The PDK used here is IHP SG13G2 with a modified .lib file: the timing, capacitance and power values were changed, while the .lef, .gds and wire RC files are unchanged. All results below are for the modified .lib, and differ from what the original PDK gives.

[config.mk]
export PLATFORM = ihp-sg13g2
export DESIGN_NAME = wb_port_arbiter
export DESIGN_NICKNAME = d
export VERILOG_FILES = /design/src/rtl/wb_port_arbiter.sv
export SDC_FILE = /design/constraint.sdc
export NUM_CORES = 1
export LEC_CHECK = 0
export BUFFER_PORTS_ARGS = -buffer_cell sg13g2_buf_4
export CORE_MARGIN = 22
export CORE_UTILIZATION = 40
export CTS_CLUSTER_DIAMETER = 120
export DETAILED_ROUTE_END_ITERATION = 6
export HOLD_SLACK_MARGIN = 0.1
export LIB_FILES = /design/modified/sg13g2_stdcell_typ_1p20V_25C.lib
export MAX_ROUTING_LAYER = Metal4
export PLACE_DENSITY = 0.69
export SLEW_MARGIN = 5
export SYNTH_ARGS = -nofsm -noshare
export SYNTH_HDL_FRONTEND = slang
export SYNTH_SLANG_ARGS = --single-unit
[constraint.sdc]
create_clock -name clk -period 1.4 [get_ports clk]
set_input_delay 0.21 -clock clk [delete_from_list [all_inputs] [get_ports clk]]
set_output_delay 0.21 -clock clk [all_outputs]
set_load 0.005 [all_outputs]
[src/rtl/wb_port_arbiter.sv]
// Register-file write-port arbiter: the pipeline write-back always wins, and mul/div results wait in a 2-entry FIFO.
// Optional macro WB_ARB_BYPASS_EN lets an MD result go straight to the port when the FIFO is empty and the port is idle.
module wb_port_arbiter #(
  parameter int STARVE_LIMIT = 8
) (
  input  logic        clk,
  input  logic        clrn,
  input  logic        WBwreg,
  input  logic [4:0]  WBwn,
  input  logic [31:0] WBdata,
  input  logic        MDreq,
  input  logic [4:0]  MDwn,
  input  logic [31:0] MDdata,
  output logic        MDack,
  output logic        rfWe,
  output logic [4:0]  rfWn,
  output logic [31:0] rfData,
  output logic        stall,
  output logic [1:0]  fifoCount
);

  typedef enum logic [1:0] {
    ST_IDLE  = 2'd0,
    ST_WAIT  = 2'd1,
    ST_FORCE = 2'd2
  } state_t;

  localparam logic [3:0] LIMIT = 4'(STARVE_LIMIT);

  state_t      state_q, state_d;
  logic [3:0]  blk_q, blk_d;
  logic [1:0]  count_q, count_d;
  logic [4:0]  wn_q   [2];
  logic [4:0]  wn_d   [2];
  logic [31:0] data_q [2];
  logic [31:0] data_d [2];

  logic wb_act, fifo_empty, ack_raw, bypass, pop, push;
  logic squash0, squash1, keep0, keep1;

  assign wb_act     = WBwreg & (WBwn != 5'd0);
  assign fifo_empty = (count_q == 2'd0);
  assign ack_raw    = MDreq & (count_q != 2'd2);
  assign pop        = ~wb_act & ~fifo_empty;

`ifdef WB_ARB_BYPASS_EN
  assign bypass = MDreq & (MDwn != 5'd0) & fifo_empty & ~wb_act;
`else
  assign bypass = 1'b0;
`endif

  // r0 results are acked and dropped; bypassed results never occupy a slot.
  assign push = ack_raw & (MDwn != 5'd0) & ~bypass;

  // A buffered result is stale once the pipeline overwrites the same register.
  assign squash0 = wb_act & (count_q != 2'd0) & (wn_q[0] == WBwn);
  assign squash1 = wb_act & (count_q == 2'd2) & (wn_q[1] == WBwn);
  assign keep0   = (count_q != 2'd0) & ~pop & ~squash0;
  assign keep1   = (count_q == 2'd2) & ~squash1;

  // Compact the survivors toward slot 0, then append the new result.
  always_comb begin
    // NOTE: every combinational output gets a default first so no path leaves it unassigned (no latch).
    wn_d    = wn_q;
    data_d  = data_q;
    count_d = 2'd0;
    if (keep0) begin
      count_d = 2'd1;
    end
    if (keep1) begin
      if (!keep0) begin
        wn_d[0]   = wn_q[1];
        data_d[0] = data_q[1];
      end
      count_d = count_d + 2'd1;
    end
    if (push) begin
      if (count_d == 2'd0) begin
        wn_d[0]   = MDwn;
        data_d[0] = MDdata;
      end else begin
        wn_d[1]   = MDwn;
        data_d[1] = MDdata;
      end
      count_d = count_d + 2'd1;
    end
  end

  // The counter also clears when the FIFO drains, so a later backlog starts counting from zero.
  always_comb begin
    blk_d = blk_q;
    if (pop || (count_d == 2'd0)) begin
      blk_d = 4'd0;
    end else if ((state_q == ST_WAIT) && !fifo_empty && wb_act && (blk_q < LIMIT)) begin
      blk_d = blk_q + 4'd1;
    end
  end

  always_comb begin
    state_d = state_q;
    case (state_q)
      ST_IDLE: begin
        if (count_d != 2'd0) state_d = ST_WAIT;
      end
      ST_WAIT: begin
        if (count_d == 2'd0)     state_d = ST_IDLE;
        else if (blk_d >= LIMIT) state_d = ST_FORCE;
      end
      ST_FORCE: begin
        if (count_d == 2'd0) state_d = ST_IDLE;
        else if (pop)        state_d = ST_WAIT;
      end
      default: state_d = ST_IDLE;
    endcase
  end

  always_ff @(posedge clk or negedge clrn) begin
    if (!clrn) begin
      state_q <= ST_IDLE;
      blk_q   <= 4'd0;
      count_q <= 2'd0;
    end else begin
      // NOTE: sequential state uses non-blocking assignments so every register samples pre-edge values.
      state_q <= state_d;
      blk_q   <= blk_d;
      count_q <= count_d;
    end
  end

  // NOTE: the payload storage is not reset; count_q alone decides which slots are live.
  always_ff @(posedge clk) begin
    wn_q   <= wn_d;
    data_q <= data_d;
  end

  always_comb begin
    rfWe   = 1'b0;
    rfWn   = 5'd0;
    rfData = 32'd0;
    if (clrn) begin
      if (wb_act) begin
        rfWe   = 1'b1;
        rfWn   = WBwn;
        rfData = WBdata;
      end else if (!fifo_empty) begin
        rfWe   = 1'b1;
        rfWn   = wn_q[0];
        rfData = data_q[0];
      end else if (bypass) begin
        rfWe   = 1'b1;
        rfWn   = MDwn;
        rfData = MDdata;
      end
    end
  end

  assign MDack     = clrn & ack_raw;
  assign stall     = (state_q == ST_FORCE);
  assign fifoCount = count_q;

endmodule
[ihp-sg13g2_excerpts/config.mk]
# Excerpt of ihp-sg13g2/config.mk
# A value set with ?= is a default, which the design's own settings replace.
export DONT_USE_CELLS += \
sg13g2_lgcp_1 \
sg13g2_sighold \
sg13g2_slgcp_1 \
sg13g2_dfrbp_2
export IO_PLACER_V ?= Metal2
export IO_PLACER_H ?= Metal3
export MIN_ROUTING_LAYER    ?= Metal2
export MAX_ROUTING_LAYER    ?= Metal5
[ihp-sg13g2_excerpts/tech.lef]
# Excerpt of ihp-sg13g2/lef/sg13g2_tech.lef
LAYER Metal2
  TYPE ROUTING ;
  DIRECTION VERTICAL ;
  PITCH 0.48 ;
  WIDTH 0.20 ;
END Metal2
LAYER Metal3
  TYPE ROUTING ;
  DIRECTION HORIZONTAL ;
  PITCH 0.42 ;
  WIDTH 0.20 ;
END Metal3
LAYER Metal4
  TYPE ROUTING ;
  DIRECTION VERTICAL ;
  PITCH 0.48 ;
  WIDTH 0.20 ;
END Metal4
LAYER Metal5
  TYPE ROUTING ;
  DIRECTION HORIZONTAL ;
  PITCH 0.42 ;
  WIDTH 0.20 ;
END Metal5
# Excerpt of ihp-sg13g2/lef/sg13g2_stdcell.lef
SITE CoreSite
  CLASS CORE ;
  SIZE 0.48 BY 3.78 ;
END CoreSite
[ihp-sg13g2_excerpts/setRC.tcl]
# Excerpt of ihp-sg13g2/setRC.tcl
# Resistance in kohm and capacitance in pF, per um of wire. Final timing uses extracted values instead.
set_layer_rc -layer Metal2 -resistance 2.53519E-03 -capacitance 1.69121E-04
set_layer_rc -layer Metal3 -resistance 1.54329E-03 -capacitance 1.82832E-04
set_layer_rc -layer Metal4 -resistance 6.31424E-04 -capacitance 1.66454E-04
set_layer_rc -layer Metal5 -resistance 6.84051E-04 -capacitance 8.57431E-05
set_wire_rc -signal -resistance 2.07259E-03 -capacitance 1.73072E-04
set_wire_rc -clock -resistance 2.48603E-03 -capacitance 1.44812E-04
[ihp-sg13g2_excerpts/modified/cells.lib]
/* Modified .lib (not the original IHP SG13G2 values) */
/* An excerpt, not the whole library; the values are the modified ones that the flow read. Cells:
   for some kinds of gate, the type with the most total area after synthesis of run 1. It also
   covers part of the worst setup path after synthesis of run 1. Delay tables are given for some
   arcs of that path, cut to the rows and columns near its slews and loads. Where several tables fit
   an arc's edges, the slowest sets its delay; tables that set no delay on this path are left out.
   The other tables are samples, cut to their first index points. Everything else is left out. */
/* /design/modified/sg13g2_stdcell_typ_1p20V_25C.lib (modified) */
library (sg13g2_stdcell_typ_1p20V_25C) {
  delay_model : table_lookup;
  capacitive_load_unit (1,pf);
  leakage_power_unit : "1pW";
  time_unit : "1ns";
  voltage_unit : "1V";
  nom_voltage : 1.2;
  power_lut_template (POWER_7x7ds1) {
    variable_1 : input_transition_time;
    variable_2 : total_output_net_capacitance;
  }
  lu_table_template (TIMING_DELAY_7x7ds1) {
    variable_1 : input_net_transition;
    variable_2 : total_output_net_capacitance;
  }
  power_lut_template (passive_POWER_7x1ds1) {
    variable_1 : input_transition_time;
  }
  cell (sg13g2_a21o_1) {
    area : 12.7008;
    pin (X) {
      direction : "output";
      function : "((A1*A2)+B1)";
      max_capacitance : 0.3;
      timing () {
        related_pin : "A2";
        timing_sense : positive_unate;
        timing_type : combinational;
        when : "!B1";
        cell_rise (TIMING_DELAY_7x7ds1) {
          index_1 ("0.0966, 0.174, 0.3294");
          index_2 ("0.001, 0.0234, 0.039");
          values ( \
            "0.123807, 0.198368, 0.244465", \
            "0.14928, 0.224991, 0.271165", \
            "0.187709, 0.265488, 0.311656" \
          );
        }
      }
    }
    pin (A1) {
      direction : "input";
      capacitance : 0.00279911;
      rise_capacitance : 0.00279128;
      fall_capacitance : 0.00280695;
    }
    pin (A2) {
      direction : "input";
      capacitance : 0.00289156;
      rise_capacitance : 0.00293693;
      fall_capacitance : 0.00284618;
    }
    pin (B1) {
      direction : "input";
      capacitance : 0.00271058;
      rise_capacitance : 0.00277684;
      fall_capacitance : 0.00264433;
    }
  }
  cell (sg13g2_a21oi_1) {
    area : 9.072;
    cell_leakage_power : 96.1607;
    pin (Y) {
      direction : "output";
      function : "!((A1*A2)+B1)";
      max_capacitance : 0.3;
      timing () {
        related_pin : "A2";
        timing_sense : negative_unate;
        timing_type : combinational;
        cell_rise (TIMING_DELAY_7x7ds1) {
          index_1 ("0.0186, 0.0966");
          index_2 ("0.001, 0.0234");
          values ( \
            "0.0576928, 0.195774", \
            "0.0872807, 0.230619" \
          );
        }
      }
      internal_power () {
        related_pin : "B1";
        rise_power (POWER_7x7ds1) {
          index_1 ("0.0186, 0.0966, 0.174");
          index_2 ("0.001, 0.0234, 0.039");
          values ( \
            "0.00169768, 0.0020364, 0.00200516", \
            "0.00165268, 0.00184801, 0.00188437", \
            "0.00176926, 0.00179006, 0.0018351" \
          );
        }
      }
    }
    pin (A1) {
      direction : "input";
      capacitance : 0.00310434;
      rise_capacitance : 0.0030755;
      fall_capacitance : 0.00313318;
    }
    pin (A2) {
      direction : "input";
      capacitance : 0.00314097;
      rise_capacitance : 0.00318869;
      fall_capacitance : 0.00309325;
    }
    pin (B1) {
      direction : "input";
      capacitance : 0.00296464;
      rise_capacitance : 0.00303726;
      fall_capacitance : 0.00289202;
    }
  }
  cell (sg13g2_and3_1) {
    area : 12.7008;
    cell_leakage_power : 61.598;
    pin (X) {
      direction : "output";
      function : "(A*B*C)";
      max_capacitance : 0.3;
      timing () {
        related_pin : "A";
        timing_sense : positive_unate;
        timing_type : combinational;
        cell_rise (TIMING_DELAY_7x7ds1) {
          index_1 ("0.0186, 0.0966");
          index_2 ("0.001, 0.0234");
          values ( \
            "0.0683243, 0.125786", \
            "0.092492, 0.150342" \
          );
        }
      }
    }
    pin (A) {
      direction : "input";
      capacitance : 0.00235822;
      rise_capacitance : 0.0023516;
      fall_capacitance : 0.00236483;
    }
    pin (B) {
      direction : "input";
      capacitance : 0.0023384;
      rise_capacitance : 0.00237757;
      fall_capacitance : 0.00229923;
    }
    pin (C) {
      direction : "input";
      capacitance : 0.00234591;
      rise_capacitance : 0.00239625;
      fall_capacitance : 0.00229557;
    }
  }
  cell (sg13g2_buf_1) {
    area : 7.2576;
    cell_leakage_power : 44.1268;
    pin (X) {
      direction : "output";
      function : "A";
      max_capacitance : 0.3;
    }
    pin (A) {
      direction : "input";
      capacitance : 0.00178808;
      rise_capacitance : 0.00181126;
      fall_capacitance : 0.0017649;
    }
  }
  cell (sg13g2_buf_2) {
    area : 9.072;
    pin (X) {
      direction : "output";
      function : "A";
      max_capacitance : 0.6;
      timing () {
        related_pin : "A";
        timing_sense : positive_unate;
        timing_type : combinational;
        cell_rise (TIMING_DELAY_7x7ds1) {
          index_1 ("0.0186, 0.0966");
          index_2 ("0.001, 0.0468");
          values ( \
            "0.0521435, 0.117368", \
            "0.0869628, 0.153192" \
          );
        }
        cell_fall (TIMING_DELAY_7x7ds1) {
          index_1 ("0.0186, 0.0966");
          index_2 ("0.001, 0.0468");
          values ( \
            "0.0567744, 0.113988", \
            "0.0905157, 0.148939" \
          );
        }
      }
    }
    pin (A) {
      direction : "input";
      capacitance : 0.00206922;
      rise_capacitance : 0.00210377;
      fall_capacitance : 0.00203466;
    }
  }
  cell (sg13g2_dfrbpq_1) {
    area : 48.9888;
    cell_leakage_power : 342.046;
    pin (Q) {
      direction : "output";
      function : "IQ";
      max_capacitance : 0.3;
      timing () {
        related_pin : "CLK";
        timing_sense : non_unate;
        timing_type : rising_edge;
        cell_rise (TIMING_DELAY_7x7ds1) {
          index_1 ("0.0186, 0.0966, 0.174");
          index_2 ("0.001, 0.0234");
          values ( \
            "0.115671, 0.163951", \
            "0.143473, 0.192179", \
            "0.162468, 0.211085" \
          );
        }
      }
    }
    pin (CLK) {
      direction : "input";
      capacitance : 0.00224344;
      rise_capacitance : 0.00240517;
      fall_capacitance : 0.00205475;
      internal_power () {
        rise_power (passive_POWER_7x1ds1) {
          index_1 ("0.0186, 0.0966");
          values ( \
            "0.0104945, 0.0101275" \
          );
        }
      }
    }
    pin (D) {
      direction : "input";
      capacitance : 0.00114989;
      rise_capacitance : 0.00114172;
      fall_capacitance : 0.00115807;
    }
    pin (RESET_B) {
      direction : "input";
      capacitance : 0.00412019;
      rise_capacitance : 0.00412824;
      fall_capacitance : 0.00411349;
    }
    ff (IQ,IQN) {
      clear : "RESET_B'";
      clocked_on : "CLK";
      next_state : "D";
    }
  }
  cell (sg13g2_inv_1) {
    area : 5.4432;
    cell_leakage_power : 32.7617;
    pin (Y) {
      direction : "output";
      function : "!(A)";
      max_capacitance : 0.3;
      timing () {
        related_pin : "A";
        timing_sense : negative_unate;
        timing_type : combinational;
        cell_rise (TIMING_DELAY_7x7ds1) {
          index_1 ("0.0186, 0.0966, 0.174");
          index_2 ("0.001, 0.0234, 0.039");
          values ( \
            "0.0207703, 0.0857459, 0.129418", \
            "0.0402317, 0.128653, 0.174065", \
            "0.0499539, 0.16264, 0.213349" \
          );
        }
      }
    }
    pin (A) {
      direction : "input";
      capacitance : 0.00255203;
      rise_capacitance : 0.00259809;
      fall_capacitance : 0.00250598;
    }
  }
  cell (sg13g2_mux2_1) {
    area : 18.144;
    cell_leakage_power : 113.316;
    pin (X) {
      direction : "output";
      function : "(!S*A0)+(S*A1)";
      max_capacitance : 0.3;
      timing () {
        related_pin : "A0";
        timing_sense : positive_unate;
        timing_type : combinational;
        cell_rise (TIMING_DELAY_7x7ds1) {
          index_1 ("0.0186, 0.0966, 0.174");
          index_2 ("0.001, 0.0234");
          values ( \
            "0.0513233, 0.0972002", \
            "0.0743939, 0.120487", \
            "0.0900933, 0.136767" \
          );
        }
      }
      internal_power () {
        related_pin : "S";
        rise_power (POWER_7x7ds1) {
          index_1 ("0.0186, 0.0966");
          index_2 ("0.001, 0.0234, 0.039");
          values ( \
            "0.00544606, 0.00567442, 0.00569092", \
            "0.00539126, 0.00560804, 0.00564308" \
          );
        }
      }
    }
    pin (A0) {
      direction : "input";
      capacitance : 0.00269713;
      rise_capacitance : 0.00273832;
      fall_capacitance : 0.00265594;
    }
    pin (A1) {
      direction : "input";
      capacitance : 0.00279807;
      rise_capacitance : 0.00283909;
      fall_capacitance : 0.00275705;
    }
    pin (S) {
      direction : "input";
      capacitance : 0.0048988;
      rise_capacitance : 0.00494369;
      fall_capacitance : 0.00485391;
    }
  }
  cell (sg13g2_nand2_1) {
    area : 7.2576;
    cell_leakage_power : 31.6858;
    pin (Y) {
      direction : "output";
      function : "!(A*B)";
      max_capacitance : 0.3;
    }
    pin (A) {
      direction : "input";
      capacitance : 0.00300137;
      rise_capacitance : 0.00304475;
      fall_capacitance : 0.00295799;
    }
    pin (B) {
      direction : "input";
      capacitance : 0.00309724;
      rise_capacitance : 0.00321987;
      fall_capacitance : 0.00297461;
    }
  }
  cell (sg13g2_nand3_1) {
    area : 9.072;
    pin (Y) {
      direction : "output";
      function : "!(A*B*C)";
      max_capacitance : 0.3;
      timing () {
        related_pin : "C";
        timing_sense : negative_unate;
        timing_type : combinational;
        cell_fall (TIMING_DELAY_7x7ds1) {
          index_1 ("0.0186, 0.0966, 0.174");
          index_2 ("0.001, 0.0234");
          values ( \
            "0.0645807, 0.21754", \
            "0.093669, 0.252852", \
            "0.112875, 0.282707" \
          );
        }
      }
    }
    pin (A) {
      direction : "input";
      capacitance : 0.00299496;
      rise_capacitance : 0.00303237;
      fall_capacitance : 0.00295755;
    }
    pin (B) {
      direction : "input";
      capacitance : 0.00312987;
      rise_capacitance : 0.00323951;
      fall_capacitance : 0.00302023;
    }
    pin (C) {
      direction : "input";
      capacitance : 0.00309834;
      rise_capacitance : 0.00322426;
      fall_capacitance : 0.00297241;
    }
  }
  cell (sg13g2_nor2_1) {
    area : 7.2576;
    cell_leakage_power : 36.4863;
    pin (Y) {
      direction : "output";
      function : "!(A+B)";
      max_capacitance : 0.3;
    }
    pin (A) {
      direction : "input";
      capacitance : 0.00331434;
      rise_capacitance : 0.00328328;
      fall_capacitance : 0.00334541;
    }
    pin (B) {
      direction : "input";
      capacitance : 0.00318178;
      rise_capacitance : 0.00326212;
      fall_capacitance : 0.00310142;
    }
  }
  cell (sg13g2_nor4_2) {
    area : 21.7728;
    pin (Y) {
      direction : "output";
      function : "!(A+B+C+D)";
      max_capacitance : 0.6;
      timing () {
        related_pin : "C";
        timing_sense : negative_unate;
        timing_type : combinational;
        cell_rise (TIMING_DELAY_7x7ds1) {
          index_1 ("0.0186, 0.0966, 0.174");
          index_2 ("0.001, 0.0468");
          values ( \
            "0.0585533, 0.234564", \
            "0.0737056, 0.251283", \
            "0.0838912, 0.266827" \
          );
        }
      }
    }
    pin (A) {
      direction : "input";
      capacitance : 0.00627718;
      rise_capacitance : 0.00620466;
      fall_capacitance : 0.00634969;
    }
    pin (B) {
      direction : "input";
      capacitance : 0.0062317;
      rise_capacitance : 0.00621279;
      fall_capacitance : 0.00625061;
    }
    pin (C) {
      direction : "input";
      capacitance : 0.00618255;
      rise_capacitance : 0.00621316;
      fall_capacitance : 0.00615193;
    }
    pin (D) {
      direction : "input";
      capacitance : 0.00603203;
      rise_capacitance : 0.00623336;
      fall_capacitance : 0.00583069;
    }
  }
  cell (sg13g2_o21ai_1) {
    area : 9.072;
    cell_leakage_power : 67.1192;
    pin (Y) {
      direction : "output";
      function : "!((A1+A2)*B1)";
      max_capacitance : 0.3;
      timing () {
        related_pin : "A1";
        timing_sense : negative_unate;
        timing_type : combinational;
        cell_rise (TIMING_DELAY_7x7ds1) {
          index_1 ("0.0186, 0.0966");
          index_2 ("0.001, 0.0234");
          values ( \
            "0.0808782, 0.270589", \
            "0.115371, 0.309799" \
          );
        }
      }
    }
    pin (A1) {
      direction : "input";
      capacitance : 0.0028321;
      rise_capacitance : 0.00290991;
      fall_capacitance : 0.00275429;
    }
    pin (A2) {
      direction : "input";
      capacitance : 0.0028061;
      rise_capacitance : 0.00296313;
      fall_capacitance : 0.00264907;
    }
    pin (B1) {
      direction : "input";
      capacitance : 0.00269609;
      rise_capacitance : 0.00277168;
      fall_capacitance : 0.0026205;
    }
  }
  cell (sg13g2_or2_1) {
    area : 9.072;
    cell_leakage_power : 65.4901;
    pin (X) {
      direction : "output";
      function : "(A+B)";
      max_capacitance : 0.3;
      timing () {
        related_pin : "A";
        timing_sense : positive_unate;
        timing_type : combinational;
        cell_rise (TIMING_DELAY_7x7ds1) {
          index_1 ("0.0186, 0.0966");
          index_2 ("0.001, 0.0234, 0.039");
          values ( \
            "0.0518574, 0.112554, 0.152512", \
            "0.086048, 0.147226, 0.187233" \
          );
        }
      }
    }
    pin (A) {
      direction : "input";
      capacitance : 0.0017775;
      rise_capacitance : 0.0017707;
      fall_capacitance : 0.0017843;
    }
    pin (B) {
      direction : "input";
      capacitance : 0.00165393;
      rise_capacitance : 0.00169125;
      fall_capacitance : 0.00161659;
    }
  }
  cell (sg13g2_tiehi) {
    area : 7.2576;
    cell_leakage_power : 30.775;
    pin (L_HI) {
      direction : "output";
      function : "1";
    }
  }
  cell (sg13g2_xnor2_1) {
    area : 14.5152;
    cell_leakage_power : 95.4358;
    pin (Y) {
      direction : "output";
      function : "!(A^B)";
      max_capacitance : 0.3;
      timing () {
        related_pin : "A";
        timing_sense : non_unate;
        timing_type : combinational;
        cell_rise (TIMING_DELAY_7x7ds1) {
          index_1 ("0.0186, 0.0966");
          index_2 ("0.001, 0.0234");
          values ( \
            "0.0505884, 0.173366", \
            "0.0762022, 0.203282" \
          );
        }
      }
    }
    pin (A) {
      direction : "input";
      capacitance : 0.0059591;
      rise_capacitance : 0.00599428;
      fall_capacitance : 0.00592392;
    }
    pin (B) {
      direction : "input";
      capacitance : 0.00539361;
      rise_capacitance : 0.00541619;
      fall_capacitance : 0.00537103;
    }
  }
}
# results with the modified .lib
Use of the excerpt's cells after synthesis of run 1 --
Instances and area:
- dfrbpq_1 | number 82, area 4017.1 um2
- a21oi_1 | number 77, area 698.5 um2
- mux2_1 | number 37, area 671.3 um2
- nand2_1 | number 73, area 529.8 um2
- o21ai_1 | number 49, area 444.5 um2
- and3_1 | number 33, area 419.1 um2
- nand3_1 | number 33, area 299.4 um2
- inv_1 | number 47, area 255.8 um2
- buf_1 | number 29, area 210.5 um2
- buf_2 | number 19, area 172.4 um2
- nor2_1 | number 13, area 94.3 um2
- xnor2_1 | number 6, area 87.1 um2
- a21o_1 | number 4, area 50.8 um2
- nor4_2 | number 1, area 21.8 um2
- or2_1 | number 2, area 18.1 um2
- tiehi | number 1, area 7.3 um2
- types not in the excerpt (16) | number 84, area 1092.6 um2
- total | number 590, area 9090.5 um2

Slew, load and delay along the worst setup path after synthesis of run 1 --
OpenSTA, ideal clock, no wires.
Start of the path: kind input -> output, input arrival 0.2100 ns
Arc by arc:
- buf_2 | pins A -> X, edges fall -> fall, input transition 0.0000 ns, fanout 4, output load 0.0207 pF, arc delay 0.0732 ns, arrival at the output 0.2832 ns
- nor4_2 | pins C -> Y, edges fall -> rise, input transition 0.0407 ns, fanout 7, output load 0.0250 pF, arc delay 0.1552 ns, arrival at the output 0.4383 ns
- a21o_1 | pins A2 -> X, edges rise -> rise, input transition 0.1710 ns, fanout 1, output load 0.0021 pF, arc delay 0.1520 ns, arrival at the output 0.5904 ns
- buf_2 | pins A -> X, edges rise -> rise, input transition 0.0292 ns, fanout 7, output load 0.0187 pF, arc delay 0.0821 ns, arrival at the output 0.6725 ns
- buf_2 | pins A -> X, edges rise -> rise, input transition 0.0462 ns, fanout 10, output load 0.0322 pF, arc delay 0.1092 ns, arrival at the output 0.7817 ns
- nand3_1 | pins C -> Y, edges rise -> fall, input transition 0.0709 ns, fanout 1, output load 0.0031 pF, arc delay 0.0988 ns, arrival at the output 0.8805 ns
- a21oi_1 | pins A2 -> Y, edges fall -> rise, input transition 0.0719 ns, fanout 1, output load 0.0050 pF, arc delay 0.1032 ns, arrival at the output 0.9837 ns
At the end point: arrival time 0.9837 ns, required time 1.1900 ns, slack 0.2063 ns

# results with the modified .lib
==> flow_summary.yaml, run 1 <==
floorplan:
  core.rowCount: 39
  die_area_um2: 37900
  die_x_um: 195
  chipHeight_um: 195
  design.core.area_um2: 22100
  initial_utilization_pct: 41.1
  n_tap_cell: 0
  ioPinCount: 120
routing:
  drc: 0
  wl_metal3_um: 8650
  finalWirelength_um: 21600
  antenna_left: 0
  dr.first_iter.drc_count: 307
  wl_metal2_um: 12400
  via_count: 4890
  wl_metal4_um: 608
  wl_per_cell_um: 25.1
  first_pass_iters: 4
  routed_via_density: 5.67
timing:
  fin_crit_sh_pct: 94.2
  final-setup-viol-count: 0
  skew_ns: 0.00379
  drv_fanout: 1
  setup_tns_ns: 0
  fmax_mhz: 758
  grt_setup_unrepaired: "no"
  slew_headroom_pct: 88.9
  finalHoldViolCount: 0
  slew_viol_final: 0
  min_period_ns: 1.32
  worst_pin_slew_ns: 0.279
grt:
  grt_max_degree: 17
  grtUsagemetal4_pct: 0
  gr-usage-all-layers_pct: 10.7
  grt_antenna_before_repair: 0
  use_metal3_pct: 11.0
  global_route.usage.metal2_pct: 20.9
  overflow: 0
  grt_pass1_wl_um: 33600
  grt_pass1_vias: 4970
  gr-max-usage-layer: "Metal2"
setup_path:
  path_max_fanout: 8
  path_common_cell: "buf_4"
  rr_worst_depth: 7
  path_cells: "buf_4 > nor4_2 > buf_2 > a21oi_2 > buf_4 > buf_1 > nand2_1 > a21oi_1 > buf_4"
  path_depth: 9
  worst_path_max_delay_cell: "buf_4"
  r2r_end: "data_q[52]"
  crit_family: "buffers and inverters"
  worst_setup_path_start_kind: "input pin"
  critPathMaxStageDelay_ns: 0.14
  worstSetupEndpointType: "primary output"
  cp.arrival_ns: 1.11
  rr_startpoint: "wn_q[8]"
  path_class: "input pin to primary output"
  critPathBufInv: 5
  r2r_slack_ns: 0.11
  required_ns: 1.19
synth:
  synth_top_area_share_pct: 44.2
  synthesis.area_per_instance_um2: 15.4
  yosysTopAreaCell: "dfrbpq_1"
  syn_inst: 590
  syn_area_um2: 9090
  synth-compound-area-share_pct: 18.6
  ys_top_cells_by_area: "dfrbpq_1, a21oi_1, mux2_1"
  synthMuxAreaShare_pct: 7.38
  synth_cell_types: 32
  synthFlopType: "dfrbpq_1"
  synth-simple-area-share_pct: 17.7
  synth_xor_area_share_pct: 1.60
  ys_seq_elements: 82
  yosysWarnings: 1
  synth-seq-area-share_pct: 44.2
  synth_comb_area_leader: "compound AO/OA/AOI/OAI gates"
clock_tree:
  h-tree-depth: 4
  clkLatencyLatePin_ns: 0.24
  cts_tree: "built"
  cts_made_buffers: 17
  cts_root_buf: "buf_8"
  clockBufferDepth: 2
  clock_sinks: 82
  clk_pin_slew_ns: 0.02
finish:
  antenna_cells: 0
  layout_common_cells: "buf_4, dfrbpq_1, a21oi_1, tiehi, nand2_1"
  layout_commonest_cell: "buf_4"
  syn2layout_area_growth_pct: 37.6
  layout-drive-gt1-share_pct: 19.3
  fin_util_pct: 56.5
  final_cell_count_no_fill: 862
  nets: 928
power:
  internal_power_mw: 5.99
  seqPwrFrac_pct: 57.9
  power_switching_mw: 2.14
  power_frac_clock_pct: 20.1
  peakVddDrop_mv: 5.05
  p_leak_nw: 362
  powerDensity_nw_per_um2: 650
  switching_share_pct: 26.3
  comb_power_share_pct: 22.0
outcome:
  status: "finished, violations left"
  violations: "max-fanout violations"
min_path:
  whs_path_depth: 2
  hold_class: "input pin to flop"
  hold_path_end: "data_q[21]"
  hold_start: "MDdata[21]"
placed_design:
  dpl.hpwl_um: 17400
  numPlacedInstances: 813
  gp_congestion: 0.679
  port_buffers: 119
job:
  maxCapViolations: 0
==> metrics by stage <==
step / hold slack (ns) / setup slack (ns) / cell area [µm²] / power, mW
2_1_floorplan: 0.208 / 0.206 / 9620 / 5.78
3_3_place_gp: 0.215 / -0.00812 / 11400 / 6.38
3_5_place_dp: 0.216 / -0.0677 / 11400 / 6.45
4_1_cts: 0.101 / 0.0116 / 12200 / 8.15
5_1_grt: 0.100 / 0.000677 / 12500 / 8.57
6_report: 0.118 / 0.0807 / 12500 / 8.13
==> power by group through the flow <==
stage / registers [mW] / logic, mW / clock network (mW)
2_1_floorplan: 4.55 / 1.23 / 0
3_3_place_gp: 4.71 / 1.67 / 0
3_5_place_dp: 4.72 / 1.73 / 0
4_1_cts: 4.71 / 1.77 / 1.67
5_1_grt: 4.78 / 2.03 / 1.75
6_report: 4.71 / 1.79 / 1.63
==> per-layer routing <==
| layer | vias to the layer above | part of all wire (%) |
|---|---|---|
| Metal4 | 0 | 2.8 |
| Metal5 | - | 0 |
| Metal1 | 2565 | - |
| Metal3 | 125 | 40 |
| Metal2 | 2200 | 57 |
==> cell usage after synthesis, types with 6 or more instances <==
cell type,count
nand3_1,33
nor2_1,13
inv_1,47
xnor2_1,6
nand2_1,73
buf_4,7
a21oi_1,77
a22oi_1,39
dfrbpq_1,82
mux2_1,37
buf_1,29
and3_1,33
o21ai_1,49
and2_1,8
buf_2,19
==> registers in the layout, summed over array words and instances, names as in the netlist <==
| register | cells |
|---|---|
| state_q | 2 |
| blk_q | 4 |
| wn_q | 10 |
| data_q | 64 |
| fifoCount | 2 |
==> worst max-delay path by stage <==
| stage | startpoint | end | slack, ns |
|---|---|---|---|
| 2_1_floorplan | WBwn[3] | rfData[10] | 0.21 |
| 3_3_place_gp | WBwn[0] | data_q[52] | -0.008 |
| 3_5_place_dp | WBwn[3] | data_q[62] | -0.07 |
| 4_1_cts | fifoCount[0] | rfData[28] | 0.01 |
| 5_1_grt | wn_q[5] | data_q[52] | 0.0007 |
| 6_report | WBwn[4] | rfData[1] | 0.08 |
==> cell type report <==
type                       instances  area, µm²
tie                               74        537
timing repair buffer             229       2740
clock buffer                      17        749
multi-input combinational        399       4130
sequential                        82       4020
fill                            1241       9640
clock inverter                    14       76.2
inverter                          47        256
==> cell families after synthesis <==
group	count (synthesis)
XOR/XNOR	10
multiplexers	37
AND/OR/NAND/NOR	178
AO/OA/AOI/OAI	174
other	1
buffers and inverters	108
flip-flops	82
==> repair_timing <==
| item | CTS | global route |
|---|---|---|
| setup buffers | 2 | 1 |
| endpoints found under the setup margin | 17 | 67 |
| gates resized for setup | 1 | 15 |
| pin swaps | 1 | 2 |
| hold buffers | 3 | 12 |
| endpoints found under the hold margin | 3 | 12 |
Note: power is estimated with default switching activity, not from simulation.
==> run 2: changes to the inputs <==
--- a/config.mk
+++ b/config.mk
@@ -5,15 +5,16 @@
 export SDC_FILE = /design/constraint.sdc
 export NUM_CORES = 1
 export LEC_CHECK = 0
+export ABC_AREA = 1
 export BUFFER_PORTS_ARGS = -buffer_cell sg13g2_buf_4
 export CORE_MARGIN = 22
-export CORE_UTILIZATION = 40
+export CORE_UTILIZATION = 49
 export CTS_CLUSTER_DIAMETER = 120
 export DETAILED_ROUTE_END_ITERATION = 6
 export HOLD_SLACK_MARGIN = 0.1
 export LIB_FILES = /design/modified/sg13g2_stdcell_typ_1p20V_25C.lib
 export MAX_ROUTING_LAYER = Metal4
-export PLACE_DENSITY = 0.69
+export PLACE_DENSITY = 0.85
 export SLEW_MARGIN = 5
 export SYNTH_ARGS = -nofsm -noshare
 export SYNTH_HDL_FRONTEND = slang
==> constraint.sdc (replaced) <==
create_clock -name clk -period 1.1 [get_ports clk]
set_input_delay 0.165 -clock clk [delete_from_list [all_inputs] [get_ports clk]]
set_output_delay 0.165 -clock clk [all_outputs]
set_load 0.005 [all_outputs]
# results with the modified .lib
==> flow_summary.yaml, run 2 <==
clock_tree:
  clk_pin_slew_ns: 0.03
  clkLatencyLatePin_ns: 0.28
  cts_root_buf: "buf_4"
  cts_tree: "built"
  cts_made_buffers: 17
  clockBufferDepth: 2
  clock_sinks: 82
  h-tree-depth: 4
outcome:
  violations: "max-fanout violations, negative setup slack"
  status: "finished, violations left"
finish:
  layout_common_cells: "buf_4, dfrbpq_1, a22oi_1, tiehi, nor2_1"
  largest_reg_flops: 64
  layout-drive-gt1-share_pct: 27.5
  antenna_cells: 0
  final_cell_count_no_fill: 764
  reg_top3: "data_q x64, wn_q x10, blk_q x4"
  largest_register: "data_q"
  nets: 830
  fin_util_pct: 74.2
  layout_commonest_cell: "buf_4"
  syn2layout_area_growth_pct: 48.5
power:
  seqPwrFrac_pct: 58.2
  power_switching_mw: 2.97
  switching_share_pct: 27.5
  peakVddDrop_mv: 34.4
  power_mw: 10.8
  power_frac_clock_pct: 12.6
  internal_power_mw: 7.82
  powerDensity_nw_per_um2: 923
  comb_power_share_pct: 29.1
  p_leak_nw: 188
synth:
  synth-seq-area-share_pct: 51.1
  synthFlopType: "dfrbpq_1"
  syn_area_um2: 7870
  synth_cell_types: 24
  synthesis.area_per_instance_um2: 17.7
  ys_seq_elements: 82
  ys_top_cells_by_area: "dfrbpq_1, a22oi_1, mux2_1"
  yosysTopAreaCell: "dfrbpq_1"
  synth_top_area_share_pct: 51.1
  syn_inst: 445
  yosysMostFrequentCell: "dfrbpq_1"
  synth_common_cells: "dfrbpq_1, a22oi_1, nor2_1"
  yosysWarnings: 1
setup_path:
  startpoint: "fifoCount[0]"
  required_ns: 0.94
  path_max_fanout: 8
  path_class: "flop to primary output"
  worst_path_max_delay_cell: "dfrbpq_2"
  path_cells: "nor2_2 > nor2_2 > buf_8 > buf_16 > buf_1 > a22oi_1 > nor2_1 > buf_4"
  cp.arrival_ns: 0.98
  worstSetupEndpointType: "primary output"
  critPathMaxStageDelay_ns: 0.14
  worst_setup_path_start_kind: "flop"
  rr_startpoint: "wn_q[3]"
  path_common_cell: "nor2_2"
timing:
  worst_pin_slew_ns: 0.189
  min_period_ns: 1.14
  grt_setup_unrepaired: "yes"
  drv_fanout: 1
  fmax_mhz: 873
  final-setup-viol-count: 13
  layout_setup_ws_ns: -0.0448
  slew_headroom_pct: 92.5
  setup_tns_ns: -0.236
  skew_ns: 0.00486
  finalHoldViolCount: 0
  slew_viol_final: 0
  fin_crit_sh_pct: 104
placed_design:
  pre_cts_ws_ns: -0.0632
  port_buffers: 119
  dpl.hpwl_um: 14800
  numPlacedInstances: 678
  gp_congestion: 0.704
grt:
  grt_max_degree: 17
  grt_antenna_before_repair: 0
  grt_pass1_wl_um: 29000
  gr-usage-all-layers_pct: 12.4
  grt_pass1_vias: 4259
  overflow: 0
min_path:
  hold_class: "input pin to flop"
  hold_start: "WBwreg"
floorplan:
  die_area_um2: 29200
  design.core.area_um2: 15700
  die_x_um: 171
  chipHeight_um: 171
  n_tap_cell: 0
  initial_utilization_pct: 50.0
  ioPinCount: 120
  core.rowCount: 33
routing:
  finalWirelength_um: 20300
  routed_via_density: 5.59
  first_pass_iters: 4
  wl_per_cell_um: 26.5
  dr.first_iter.drc_count: 252
  antenna_left: 0
  drc: 0
  via_count: 4271
job:
  maxCapViolations: 0
-- run 2: power groups by stage --
stage               combinational [mW]  clock [mW]  sequential, mW
detailed placement                2.67           0            6.28
global route                      3.43        1.50            6.38
global placement                  2.51           0            6.23
finish                            3.14        1.36            6.28
floorplan                         1.92           0            6.04
CTS                               2.80        1.38            6.26
-- run 2: final cells by class --
class,count,area (µm²)
inverters,31,189
repair buffers,248,3310
multi-input cells,298,3160
tie cells,74,537
fillers,656,4060
flip-flops and latches,82,4030
clock inverters,14,76.2
clock buffers,17,392
-- run 2: logic make-up (layout without fill, tap and decap cells) --
kind of cell	count (synthesis)	count (layout)	synth area share [%]
flip-flops	82	82	51.1
AO/OA/AOI/OAI	78	78	10.7
AND/OR/NAND/NOR	178	178	19.4
buffers and inverters	64	310	9.22
XOR/XNOR	5	5	0.922
other	1	74	0.0922
multiplexers	37	37	8.53
-- run 2: metrics by stage --
stage	hold slack [ns]	cell area [µm²]
global placement	0.206	10200
finish	0.147	11700
CTS	0.105	11300
global route	0.137	11700
detailed placement	0.211	10200
floorplan	0.199	8400
-- run 2: worst max-delay path, delay by kind of cell (launching register included) --
family / cells / cell delay (ns)
simple gates: 3 / 0.17
buf+inv: 4 / 0.31
compound gates: 1 / 0.07
flops: 1 / 0.14
-- run 2: per-layer routing --
| layer | global-route usage [%] | vias to the layer above | routed length [µm] |
|---|---|---|---|
| Metal2 | 23.3 | 1963 | 11300 |
| Metal1 | - | 2133 | - |
| Metal3 | 13.2 | 175 | 7870 |
| Metal4 | 0.314 | 0 | 1080 |
| Metal5 | - | - | 0 |
-- run 2: final timing paths --
path / end / slack [ns] / depth (start not counted)
max reg2reg: data_q[32] / -0.04 / 13
min in group asynchronous: state_q[1] / 0.23 / 2
max: rfData[25] / -0.04 / 8
max in group asynchronous: fifoCount[0] / 0.85 / 2
min reg2reg: blk_q[2] / 0.22 / 2
min: blk_q[0] / 0.15 / 5
-- run 2: repair_timing --
item,CTS,global route
pin swaps,2,16
endpoints found under the hold margin,72,1
setup endpoints to repair,33,105
hold buffers,37,1
setup buffers,0,17
gates resized for setup,16,34
cloned,0,0
==> run 3: changes to the inputs <==
--- a/config.mk
+++ b/config.mk
@@ -15,6 +15,7 @@
 export LIB_FILES = /design/modified/sg13g2_stdcell_typ_1p20V_25C.lib
 export MAX_ROUTING_LAYER = Metal4
 export PLACE_DENSITY = 0.85
+export RECOVER_POWER = 100
 export SLEW_MARGIN = 5
 export SYNTH_ARGS = -nofsm -noshare
 export SYNTH_HDL_FRONTEND = slang
# results with the modified .lib
==> flow_summary.yaml, run 3 (synthesis results as in run 2) <==
setup_path:
  rr_startpoint: "wn_q[3]"
  worstSetupEndpointType: "flop"
  r2r_slack_ns: -0.04
  cp.arrival_ns: 1.33
  path_common_cell: "nor2_1"
  worst_path_max_delay_cell: "dfrbpq_2"
  r2r_end: "data_q[32]"
  required_ns: 1.29
  critPathMaxStageDelay_ns: 0.14
  path_max_fanout: 7
  path_class: "flop to flop"
  worst_setup_path_start_kind: "flop"
  rr_worst_depth: 13
  path_cells: "buf_1 > nor2_1 > nor2_1 > nor3_2 > nand2_1 > nor2_1 > nor2_2 > inv_2 > nor2_2 > buf_4 > buf_2 > a22oi_1 > nand2b_1"
timing:
  min_period_ns: 1.14
  layout_setup_ws_ns: -0.0386
  drv_fanout: 1
  fin_crit_sh_pct: 104
  setup_tns_ns: -0.210
  finalHoldViolCount: 0
  grt_setup_unrepaired: "yes"
  slew_viol_final: 0
  whs_ns: 0.145
  fmax_mhz: 878
  slew_headroom_pct: 92.5
  final-setup-viol-count: 10
  worst_pin_slew_ns: 0.188
  skew_ns: 0.00417
placed_design:
  numPlacedInstances: 678
  dpl.hpwl_um: 14800
  port_buffers: 119
  gp_congestion: 0.704
  pre_cts_ws_ns: -0.0632
  placed_area_um2: 10200
finish:
  layout_common_cells: "buf_4, dfrbpq_1, a22oi_1, tiehi, nor2_1"
  stdcell_area_um2: 11700
  reg_top3: "data_q x64, wn_q x10, blk_q x4"
  nets: 830
  fin_util_pct: 74.2
  final_cell_count_no_fill: 764
  layout_commonest_cell: "buf_4"
  largest_reg_flops: 64
  syn2layout_area_growth_pct: 48.5
  largest_register: "data_q"
  antenna_cells: 0
  layout-drive-gt1-share_pct: 27.1
routing:
  finalWirelength_um: 20200
  first_pass_iters: 4
  wl_metal3_um: 7850
  wl_metal4_um: 1050
  wl_metal2_um: 11300
  drc: 0
  wl_per_cell_um: 26.5
  routed_via_density: 5.55
  dr.first_iter.drc_count: 252
  antenna_left: 0
  via_count: 4238
clock_tree:
  cts_made_buffers: 17
  cts_root_buf: "buf_4"
  clock_sinks: 82
  cts_tree: "built"
  clockBufferDepth: 2
  clk_pin_slew_ns: 0.03
  h-tree-depth: 4
  clkLatencyLatePin_ns: 0.28
floorplan:
  initial_utilization_pct: 50.0
  core.rowCount: 33
  die_x_um: 171
  n_tap_cell: 0
  ioPinCount: 120
  design.core.area_um2: 15700
  die_area_um2: 29200
  chipHeight_um: 171
power:
  powerDensity_nw_per_um2: 922
  internal_power_mw: 7.81
  peakVddDrop_mv: 34.3
  power_frac_clock_pct: 12.6
  p_leak_nw: 188
  seqPwrFrac_pct: 58.3
  power_mw: 10.8
  power_switching_mw: 2.95
  switching_share_pct: 27.4
  comb_power_share_pct: 29.1
grt:
  grt_pass1_wl_um: 29000
  overflow: 0
  grt_antenna_before_repair: 0
  gr-usage-all-layers_pct: 12.4
  grt_max_degree: 17
  grt_pass1_vias: 4259
min_path:
  hold_path_end: "blk_q[0]"
  whs_path_depth: 5
  hold_class: "input pin to flop"
  hold_start: "WBwreg"
job:
  maxCapViolations: 0
outcome:
  violations: "max-fanout violations, negative setup slack"
  status: "finished, violations left"
==> run 3: worst max-delay path by stage <==
stage | end | slack [ns] | from
final | data_q[32] | -0.04 | wn_q[3]
after global routing | data_q[32] | -0.12 | wn_q[3]
after CTS | rfData[20] | -0.001 | fifoCount[0]
after detailed placement | data_q[39] | -0.06 | WBwn[1]
after global placement | data_q[25] | -0.03 | WBwn[0]
after floorplan | wn_q[3] | 0.09 | WBwn[1]
==> run 3: timing repair <==
action	4_1_cts	5_1_grt
setup endpoints to repair	33	105
hold buffers	37	1
endpoints found under the hold margin	72	1
pin swaps	2	16
setup buffers	0	17
gates resized for setup	16	34
==> run 3: area by class of cell <==
| class | count | area (µm²) |
|---|---|---|
| fillers | 657 | 4060 |
| repair buffers | 248 | 3310 |
| clock buffers | 17 | 392 |
| clock inverters | 14 | 76.2 |
| multi-input cells | 298 | 3160 |
| tie cells | 74 | 537 |
| inverters | 31 | 189 |
| flip-flops and latches | 82 | 4030 |
==> run 3: power groups by stage <==
stage	Combinational (mW)	Clock [mW]	Sequential, mW
floorplan	1.92	0	6.04
global placement	2.51	0	6.23
detailed placement	2.67	0	6.28
CTS	2.80	1.38	6.26
global route	3.42	1.50	6.38
finish	3.13	1.36	6.28
==> run 3: critical path: cells and delay by family (launching register included) <==
family / cells / cell delay (ns)
DFF: 1 / 0.14
AOI/OAI and AO/OA: 1 / 0.11
buffers and inverters: 4 / 0.30
and+or+nand+nor: 8 / 0.49
==> run 3: routing by layer <==
layer | up-vias | GRT usage [%] | part of all wire [%]
Metal5 | - | - | 0
Metal4 | 0 | 0.314 | 5.2
Metal3 | 162 | 13.2 | 39
Metal2 | 1944 | 23.3 | 56
Metal1 | 2132 | - | -
